## config.mk

```make
export PLATFORM = asap7
export DESIGN_NAME = br_lite_local_if
export DESIGN_NICKNAME = d
export VERILOG_FILES = /design/src/rtl/br_lite_local_if.sv
export SDC_FILE = /design/constraint.sdc
export NUM_CORES = 1
export LEC_CHECK = 0
export ABC_AREA = 0
export BUFFER_PORTS_ARGS = -buffer_cell BUFx2_ASAP7_75t_R
export CORE_MARGIN = 1.2
export CORE_UTILIZATION = 35
export CORNER = TC
export CTS_CLUSTER_SIZE = 28
export DETAILED_ROUTE_END_ITERATION = 8
export GPL_TIMING_DRIVEN = 0
export PLACE_DENSITY = 0.6
export SLEW_MARGIN = 15
export SYNTH_ARGS = -nofsm -noshare
export SYNTH_HDL_FRONTEND = slang
export SYNTH_SLANG_ARGS = --single-unit
```

## constraint.sdc

```tcl
# times in ps, capacitances in fF
create_clock -name clk_i -period 340 [get_ports clk_i]
set_input_delay 68 -clock clk_i [delete_from_list [all_inputs] [get_ports clk_i]]
set_output_delay 68 -clock clk_i [all_outputs]
set_load 0.5 [all_outputs]
```

## src/rtl/br_lite_local_if.sv

```systemverilog
// PE-side interface to a BrLite router local port: TX FIFO + req/ack injector,
// RX req/ack acceptor + RX FIFO drained by the PE over valid/ready.
module br_lite_local_if #(
  parameter int TX_DEPTH = 4,
  parameter int RX_DEPTH = 4,
  parameter int DATA_W   = 32
) (
  input  logic              clk_i,
  input  logic              rst_i,
  input  logic [DATA_W-1:0] tx_flit_i,
  input  logic              tx_valid_i,
  output logic              tx_ready_o,
  output logic [DATA_W-1:0] rx_flit_o,
  output logic              rx_valid_o,
  input  logic              rx_ready_i,
  output logic [DATA_W-1:0] noc_flit_o,
  output logic              noc_req_o,
  input  logic              noc_ack_i,
  input  logic              noc_busy_i,
  input  logic [DATA_W-1:0] noc_flit_i,
  input  logic              noc_req_i,
  output logic              noc_ack_o,
  output logic [31:0]       tx_cnt_o,
  output logic [31:0]       rx_cnt_o
);

  localparam int TAW = $clog2(TX_DEPTH);
  localparam int RAW = $clog2(RX_DEPTH);
  localparam logic [TAW:0] TX_ONE = {{TAW{1'b0}}, 1'b1};
  localparam logic [RAW:0] RX_ONE = {{RAW{1'b0}}, 1'b1};

  typedef enum logic {S_IDLE, S_REQ} tx_state_e;

  logic [DATA_W-1:0] tx_mem_q [TX_DEPTH];
  logic [DATA_W-1:0] rx_mem_q [RX_DEPTH];
  logic [TAW:0]      tx_wr_q, tx_rd_q;
  logic [RAW:0]      rx_wr_q, rx_rd_q;
  logic              tx_full, tx_empty, rx_full, rx_empty;
  logic              tx_push, tx_pop, rx_push, rx_pop;

  tx_state_e         tx_state_q, tx_state_d;
  logic [DATA_W-1:0] nflit_q, nflit_d;
  logic              ack_q, ack_d;
  logic [31:0]       tx_cnt_q, tx_cnt_d, rx_cnt_q, rx_cnt_d;

  // Wrap-bit pointers: equal index with differing MSB means full.
  assign tx_empty = (tx_wr_q == tx_rd_q);
  assign tx_full  = (tx_wr_q[TAW-1:0] == tx_rd_q[TAW-1:0]) && (tx_wr_q[TAW] != tx_rd_q[TAW]);
  assign rx_empty = (rx_wr_q == rx_rd_q);
  assign rx_full  = (rx_wr_q[RAW-1:0] == rx_rd_q[RAW-1:0]) && (rx_wr_q[RAW] != rx_rd_q[RAW]);

  assign tx_ready_o = !tx_full;
  assign tx_push    = tx_valid_i && !tx_full;
  assign rx_valid_o = !rx_empty;
  assign rx_flit_o  = rx_mem_q[rx_rd_q[RAW-1:0]];
  assign rx_pop     = rx_valid_o && rx_ready_i;
  // Ack-low guard stops a second accept while the router is still dropping req.
  assign rx_push    = noc_req_i && !rx_full && !ack_q;

  assign noc_req_o  = (tx_state_q == S_REQ);
  assign noc_flit_o = nflit_q;
  assign noc_ack_o  = ack_q;
  assign tx_cnt_o   = tx_cnt_q;
  assign rx_cnt_o   = rx_cnt_q;

  always_comb begin
    tx_state_d = tx_state_q;
    nflit_d    = nflit_q;
    tx_pop     = 1'b0;
    tx_cnt_d   = tx_cnt_q;
    case (tx_state_q)
      S_IDLE: begin
        if (!tx_empty && !noc_busy_i) begin
          tx_state_d = S_REQ;
          nflit_d    = tx_mem_q[tx_rd_q[TAW-1:0]];
        end
      end
      S_REQ: begin
        if (noc_ack_i) begin
          tx_state_d = S_IDLE;
          tx_pop     = 1'b1;
          tx_cnt_d   = tx_cnt_q + 32'd1;
        end
      end
      default: tx_state_d = S_IDLE;
    endcase
  end

  always_comb begin
    ack_d    = rx_push;
    rx_cnt_d = rx_push ? rx_cnt_q + 32'd1 : rx_cnt_q;
  end

  always_ff @(posedge clk_i) begin
    if (rst_i) begin
      tx_state_q <= S_IDLE;
      nflit_q    <= '0;
      ack_q      <= 1'b0;
      tx_cnt_q   <= '0;
      rx_cnt_q   <= '0;
      tx_wr_q    <= '0;
      tx_rd_q    <= '0;
      rx_wr_q    <= '0;
      rx_rd_q    <= '0;
    end else begin
      tx_state_q <= tx_state_d;
      nflit_q    <= nflit_d;
      ack_q      <= ack_d;
      tx_cnt_q   <= tx_cnt_d;
      rx_cnt_q   <= rx_cnt_d;
      if (tx_push) tx_wr_q <= tx_wr_q + TX_ONE;
      if (tx_pop)  tx_rd_q <= tx_rd_q + TX_ONE;
      if (rx_push) rx_wr_q <= rx_wr_q + RX_ONE;
      if (rx_pop)  rx_rd_q <= rx_rd_q + RX_ONE;
    end
  end

  // Storage needs no reset; pointers define what is valid.
  always_ff @(posedge clk_i) begin
    if (tx_push) tx_mem_q[tx_wr_q[TAW-1:0]] <= tx_flit_i;
    if (rx_push) rx_mem_q[rx_wr_q[RAW-1:0]] <= noc_flit_i;
  end

endmodule

```

==> summary.md, run 1 <==
| Metric | Value |
|---|---|
| Result of the run | finished with violations |
| Violations in the final reports | negative setup slack |
| Final setup vio count | 32 |
| Core Region | 689 µm² |
| Layout Skew | 10.2 ps |
| Number of buffers on the longest clock path | 3 |
| Cell seen most often among critical-path stages | BUFx6f_ASAP7_75t_R |
| GR Util All Layers | 8.18% |
| GR M4 Demand/Resource | 1.81% |
| Relative slew slack | 75.2% |
| Summed instance area of the synthesized netlist | 243 µm² |
| Required arrival time at the worst endpoint | 272 ps |
| Via count of the first global-routing pass | 15.8k |
| Clock Sinks | 368 |
| Number of maximum-capacitance violations | 0 |
| Wire length of the first global-routing pass | 8700 µm |
| Routability congestion estimate | 0.549 |
| Depth of the CTS H-tree | 1 |
| Buffer and inverter count on the worst path | 3 |
| Starting utilization of the core area | 35.3% |
| Critical-path cell list | BUFx6f > BUFx6f > NAND2x1 > OA211x2 > AO21x1 > BUFx2 |
| Leakage | 249 nW |
| Syn Nets | 1,995 |
| Min Hold Slack | 10.0 ps |
| Total of warnings raised by yosys | 1 |
| Area growth, synth to finish | 15.5% |
| Final Routed Wirelength | 5830 µm |
| Most common cell after layout, fill and taps aside | DFFHQNx1_ASAP7_75t_R |
| Final hold viol count | 0 |
| CP Data Arrival Time | 301 ps |
| Placement row count | 97 |
| PwrDens | 15,600 nW/µm² |
| Actual transition at the worst max-transition pin | 79.3 ps |
| Clock period minus final worst setup slack | 369 ps |
| Final Worst Setup Slack | -29.2 ps |
| Latest clock arrival within the worst-skew pair | 95 ps |
| Sequential share of the synthesized area | 44.2% |
| Number of routed nets with antenna violations | 0 |
| M3 Track Usage GR | 17.7% |
| Total instance count after detailed placement | 2,368 |
| Worst VDD drop | 6.08 mV |
| Unrepaired setup endpoints after global routing | true |
| M2 layer usage reported by global route | 18.7% |
| Tcrit/Tclk final | 109% |
| Top library cells by usage in the layout, fill and taps aside | DFFHQNx1_ASAP7_75t_R (366), BUFx2_ASAP7_75t_R (358), NAND2x1_ASAP7_75t_R (274), INVx1_ASAP7_75t_R (234), AO21x1_ASAP7_75t_R (196) |
| Launching element type of the critical path | flop |
| Crit-path leading delay family | buffers and inverters |
| Crit path kind | flop to output pin |
| Final Max Slew Viols | 0 |
| Post-detailed-route DRC marker count | 0 |
| Maximum clock frequency | 2710 MHz |
| Number of distinct library cells after synthesis | 28 |
| Die area | 826 µm² |
| Die outline width | 28.7 µm |
| Slowest Stage Delay on Critical Path | 59 ps |
| Post-CTS clock slew at the launch and capture registers of the worst setup and hold paths | 17 ps |
| Category of the worst setup path capture point | output pin |
| Per-cell routed wire length | 2.35 µm |
| Worst Min Path Start | noc_ack_i |
| Number of standard cells after synthesis | 1,924 |
| Count of antenna diodes in the layout | 0 |
| Router iterations before antenna repair | 4 |
| Number of cell instances on the worst register-to-register path | 7 |
| Worst hold path class | primary input to flop |
| Clock Tree Root | BUFx8_ASAP7_75t_R |
| Largest net degree at the start of global routing | 24 |
| Cts bufs inserted | 22 |
| Number of nets in the layout | 2,291 |
| Fraction of layout instances using a drive strength above 1 | 34.7% |
| Synthesized area per cell | 0.126 µm² |
| Total of buffers placed on input and output ports | 201 |
| DRC violation total after the first TritonRoute iteration | 296 |
| Count of cells along the worst hold path | 3 |
| Setup TNS | -758 ps |
| Die Span Y | 28.7 µm |
| Stages on worst setup path | 6 |
| Layer with the highest usage after global routing | M2 |
| Sum of net half-perimeters after detailed placement | 4290 µm |
| Slowest cell on the critical path | DFFHQNx1_ASAP7_75t_R |
| Via count | 17.2k |
| Average via count per standard cell | 6.94 |
| Boundary Pins | 203 |
| Clock tree from TritonCTS | built |
| Origin of the critical flop-to-flop path | tx_wr_q[0]$_SDFFE_PP0P_ |
| Number of synthesized register bits | 368 |
| Max Fanout on Critical Path | 10 |
| Congestion Overflow GR | 0 |
| Post-layout instance count excluding filler cells | 2,479 |
[final timing paths]
path	endpoint	slack, ps
min reg2reg	noc_flit_o[27]$_SDFFE_PP0P_	66
max	rx_flit_o[28]	-29
min	noc_req_o$_SDFF_PP0_	10
max reg2reg	tx_mem_q[1][5]$_DFFE_PP_	7
[synthesized netlist by cell type, drive strengths merged]
master  count  share of area, %
NAND2     274               9.9
OA211      97               4.7
XOR2        5              0.33
OA21      135               5.7
AND4        4              0.17
OR5        23               1.1
INV       235               4.2
AOI21       3              0.14
AND2       43               1.5
DFFHQN    368                44
OR2        10              0.36
AO31        2              0.19
AO21      196               7.1
NOR3        5              0.33
AND3       58               2.1
OR3        78               2.8
OAI21      10              0.48
OR4        32               1.3
AND5        1             0.048
XNOR2      48               3.2
BUF       125               3.9
NOR2      170               6.2
NAND3       2              0.13
[layer usage]
metal  part of all wire, %  wire [µm]  vias to the layer above
M7                       0          0                        -
M2                      39       2290                     9395
M3                      50       2930                      840
M5                     2.4        141                        0
M6                       0          0                        0
M1                       -          -                     6834
M4                     7.9        461                      133
[worst reg2reg max path, stage delays in order (launching register included)]
cell	delay, ps
DFFHQNx2_ASAP7_75t_R	72
XNOR2x2_ASAP7_75t_R	47
AO31x2_ASAP7_75t_R	28
OR3x1_ASAP7_75t_R	31
BUFx2_ASAP7_75t_R	34
BUFx2_ASAP7_75t_R	55
NAND2x1_ASAP7_75t_R	26
OA21x2_ASAP7_75t_R	24
[layout make-up]
class	instances	area (µm²)
fill	3366	408
multi-input combinational	1196	116
clock buffer	36	9.45
tap	243	7.09
inverter	235	10.3
sequential	368	107
buffer	125	9.96
timing repair buffer	272	19.9
clock inverter	4	0.612
[power breakdown]
part / switching [W] / internal [W] / leakage (nW)
registers: 0.000260 / 0.00188 / 83.2
logic: 0.000469 / 0.000713 / 151
clock network: 0.000467 / 0.000587 / 15.1
total: 0.00120 / 0.00318 / 249
[cells by family (layout without fill, tap and decap cells)]
| kind of cell | Yosys count | count (layout) | share of synthesized area, % |
|---|---|---|---|
| xor+xnor | 53 | 53 | 3.55 |
| compound gates | 443 | 443 | 18.2 |
| flops | 368 | 368 | 44.2 |
| simple gates | 700 | 700 | 26.0 |
| buf+inv | 360 | 672 | 8.11 |
[through the flow]
stage | area [µm²] | setup slack [ps] | power [W] | utilization, %
6_report | 281 | -29.2 | 0.00438 | 40.7
4_1_cts | 280 | -32.9 | 0.00440 | 40.6
3_5_place_dp | 265 | -1.63 | 0.00335 | 38.4
2_1_floorplan | 243 | 28.6 | 0.00312 | -
5_1_grt | 281 | -40.1 | 0.00451 | 40.7
3_3_place_gp | 265 | -0.0540 | 0.00333 | 38.4
[state kept, by name, summed over array words and instances, names as in the netlist, 3 cells and up, named ones only]
name,count
tx_mem_q,128
tx_wr_q,3
noc_flit_o,32
rx_rd_q,3
tx_rd_q,3
rx_mem_q,128
tx_cnt_o,32
rx_wr_q,3
rx_cnt_o,32
[what timing repair did]
| action | in CTS | in global routing |
|---|---|---|
| setup endpoints to repair | 37 | 63 |
| setup buffers | 2 | 5 |
| cloned | 0 | 0 |
| resized for setup | 22 | 4 |
| pin swaps | 0 | 1 |
| hold buffers | 61 | 3 |
| hold endpoints to repair | 217 | 10 |
(Power assumes the default switching activity.)
==> run 2: changes to the inputs <==
==> constraint.sdc (replaced) <==
# times in ps, capacitances in fF
create_clock -name clk_i -period 340 [get_ports clk_i]
set_input_delay 68 -clock clk_i [delete_from_list [all_inputs] [get_ports clk_i]]
set_output_delay 68 -clock clk_i [all_outputs]
set_load 1 [all_outputs]
==> run 2 against run 1 <==
The flow still finishes with violations (negative setup slack). Sequential power hardly changed. First-iteration DRC count is 14% lower. Cell area is 0.18% higher. Routed wire length hardly changed. Sequential share of layout area is 0.067 points lower. Critical path depth stayed put. Sequential cell count stayed put. Non-clock buffer count is 4 higher. Die area stayed put. Setup slack worse by 0.52 ps. Core utilization is 0.072 points higher. Hold slack hardly changed.
==> summary.md, run 2 (same netlist as run 1, synthesis figures left out) <==
| Metric | Value |
|---|---|
| Router iterations before antenna repair | 4 (unchanged) |
| Cts bufs inserted | 22 (unchanged) |
| Slowest cell on the critical path | DFFHQNx1_ASAP7_75t_R |
| Placed standard-cell area | 265 µm² (unchanged) |
| Final hold viol count | 0 (unchanged) |
| Layout filler cell count | 3,364 (-0.059%) |
| Wire length on M3 | 2930 µm (unchanged) |
| Final Max Slew Viols | 0 (unchanged) |
| Post-CTS clock slew at the launch and capture registers of the worst setup and hold paths | 17 ps (about the same) |
| Clock Sinks | 368 (unchanged) |
| Cell seen most often among critical-path stages | BUFx6f_ASAP7_75t_R |
| Leakage | 250 nW (+0.24%) |
| Average via count per standard cell | 6.92 (-0.34%) |
| Number of buffers on the longest clock path | 3 (unchanged) |
| Die area | 826 µm² (unchanged) |
| CP Data Arrival Time | 302 ps (about the same) |
| Buffer and inverter count on the worst path | 3 (unchanged) |
| Core Region | 689 µm² (unchanged) |
| GR Util All Layers | 8.18% (unchanged) |
| Worst VDD drop | 6.09 mV (+0.19%) |
| Clock period minus final worst setup slack | 370 ps (+0.522 ps) |
| Unrepaired setup endpoints after global routing | true |
| Count of cells along the worst hold path | 3 (unchanged) |
| Final setup vio count | 32 (unchanged) |
| Post-layout instance count excluding filler cells | 2,483 (+0.16%) |
| Total instance count after detailed placement | 2,368 (unchanged) |
| Relative slew slack | 75.2% (about the same) |
| Top library cells by usage in the layout, fill and taps aside | DFFHQNx1_ASAP7_75t_R (366), BUFx2_ASAP7_75t_R (357), NAND2x1_ASAP7_75t_R (274), INVx1_ASAP7_75t_R (234), AO21x1_ASAP7_75t_R (196) |
| Worst slack after detailed placement | -1.63 ps (unchanged) |
| Number of routed nets with antenna violations | 0 (unchanged) |
| Stages on worst setup path | 6 (unchanged) |
| Violations in the final reports | negative setup slack |
| Clock tree from TritonCTS | built |
| Starting utilization of the core area | 35.3% (unchanged) |
| Crit path kind | flop to output pin |
| Final Worst Setup Slack | -29.7 ps (-0.522 ps) |
| Total area of multi-input combinational cells | 116 µm² (+0.11%) |
| DRC violation total after the first TritonRoute iteration | 255 (-14%) |
| Post-detailed-route DRC marker count | 0 (unchanged) |
| Placement row count | 97 (unchanged) |
| Critical-path cell list | BUFx6f > BUFx6f > NAND2x1 > OA211x2 > AO21x1 > BUFx2 |
| Result of the run | finished with violations |
| Final Routed Wirelength | 5830 µm (about the same) |
| Fraction of layout instances using a drive strength above 1 | 34.9% (+0.16 points) |
| Die Span Y | 28.7 µm (unchanged) |
| Clock Tree Root | BUFx8_ASAP7_75t_R |
| Launching element type of the critical path | flop |
| Category of the worst setup path capture point | output pin |
| Number of maximum-capacitance violations | 0 (unchanged) |
| Congestion Overflow GR | 0 (unchanged) |
| Boundary Pins | 203 (unchanged) |
| Tcrit/Tclk final | 109% (+0.15 points) |
| Via count of the first global-routing pass | 15.8k (unchanged) |
| Max Fanout on Critical Path | 10 (unchanged) |
| Count of antenna diodes in the layout | 0 (unchanged) |
| DRT M2 WL | 2300 µm (+0.57%) |
| Die outline width | 28.7 µm (unchanged) |
| PwrDens | 15,600 nW/µm² (+0.32%) |
| Crit-path leading delay family | buffers and inverters |
| Largest net degree at the start of global routing | 24 (unchanged) |
| Worst hold path class | primary input to flop |
| Maximum clock frequency | 2700 MHz (-0.14%) |
| Required arrival time at the worst endpoint | 272 ps (about the same) |
| Per-cell routed wire length | 2.35 µm (-0.13%) |
| Sum of net half-perimeters after detailed placement | 4290 µm (unchanged) |
| Routability congestion estimate | 0.549 (unchanged) |
| Wire length of the first global-routing pass | 8700 µm (unchanged) |
| Number of nets in the layout | 2,295 (+0.17%) |
| Latest clock arrival within the worst-skew pair | 96 ps (about the same) |
| Non-Filler Cell Area, Final | 281 µm² (+0.18%) |
| Layout Skew | 10.6 ps (+0.386 ps) |
| Area growth, synth to finish | 15.7% |
| Routed length on M4 | 449 µm (-2.6%) |
| Depth of the CTS H-tree | 1 (unchanged) |
| Via count | 17.2k (-0.17%) |
| Slowest Stage Delay on Critical Path | 59 ps (about the same) |
| Actual transition at the worst max-transition pin | 79.3 ps (+0.0481 ps) |
| Most common cell after layout, fill and taps aside | DFFHQNx1_ASAP7_75t_R |
| Total of buffers placed on input and output ports | 201 (unchanged) |
| Register cell area after layout | 107 µm² (unchanged) |
| Number of cell instances on the worst register-to-register path | 7 (unchanged) |
-- run 2: cell count changes in the layout (fill, tap and decap cells not counted), sizes merged --
cell  before  now
BUF      433  437
-- run 2: layout make-up --
class                      count  share of cell area (%)
inverter                     235                    3.66
clock inverter                 4                   0.218
timing repair buffer         276                    7.22
buffer                       125                    3.54
tap                          243                    2.52
multi-input combinational   1196                    41.3
clock buffer                  36                    3.36
sequential                   368                    38.2
-- run 2: path summary, 6_finish.rpt --
| kind | start | end | slack (ps) |
|---|---|---|---|
| worst max register to register | tx_wr_q[0]$_SDFFE_PP0P_ | tx_mem_q[1][5]$_DFFE_PP_ | 7 |
| worst min-delay path | noc_ack_i | noc_req_o$_SDFF_PP0_ | 10 |
| worst max-delay path | flop | rx_flit_o[28] | -30 |
| worst min register to register | noc_flit_o[29]$_SDFFE_PP0P_ | noc_flit_o[29]$_SDFFE_PP0P_ | 66 |
-- run 2: tightest hold or removal path, delay by kind of cell --
| family | cells | cell delay, ps |
|---|---|---|
| compound gates | 1 | 23 |
| buf+inv | 1 | 20 |
| simple gates | 1 | 8 |
-- run 2: layer usage --
layer,global-route usage (%),vias up,share of wire (%)
M7,0,-,0
M6,0,0,0
M5,1.24,0,2.5
M4,1.81,139,7.7
M3,17.7,804,50
M2,18.7,9387,40
M1,-,6842,-
-- run 2: where the power goes --
group / internal [W] / total (W) / leakage [nW] / switching [W]
sequential: 0.00188 / 0.00214 / 83.2 / 0.000260
clock: 0.000587 / 0.00105 / 15.1 / 0.000466
combinational: 0.000718 / 0.00120 / 151 / 0.000486
-- run 2: through the flow --
stage          power, W  hold slack, ps  setup TNS [ps]  util, %
6_report        0.00440            9.97            -796     40.8
3_3_place_gp    0.00335            65.3         -0.0540     38.4
5_1_grt         0.00453            3.86           -1152     40.8
4_1_cts         0.00441           0.651            -906     40.6
3_5_place_dp    0.00336            64.9           -2.47     38.4
2_1_floorplan   0.00313            63.6               0        -
-- run 2: what timing repair did --
| action | in CTS | in global routing |
|---|---|---|
| resized for setup | 23 | 5 |
| cloned | 0 | 0 |
| setup endpoints to repair | 37 | 48 |
| pin swaps | 0 | 1 |
| hold endpoints to repair | 217 | 10 |
| setup buffers | 2 | 9 |
| hold buffers | 61 | 3 |
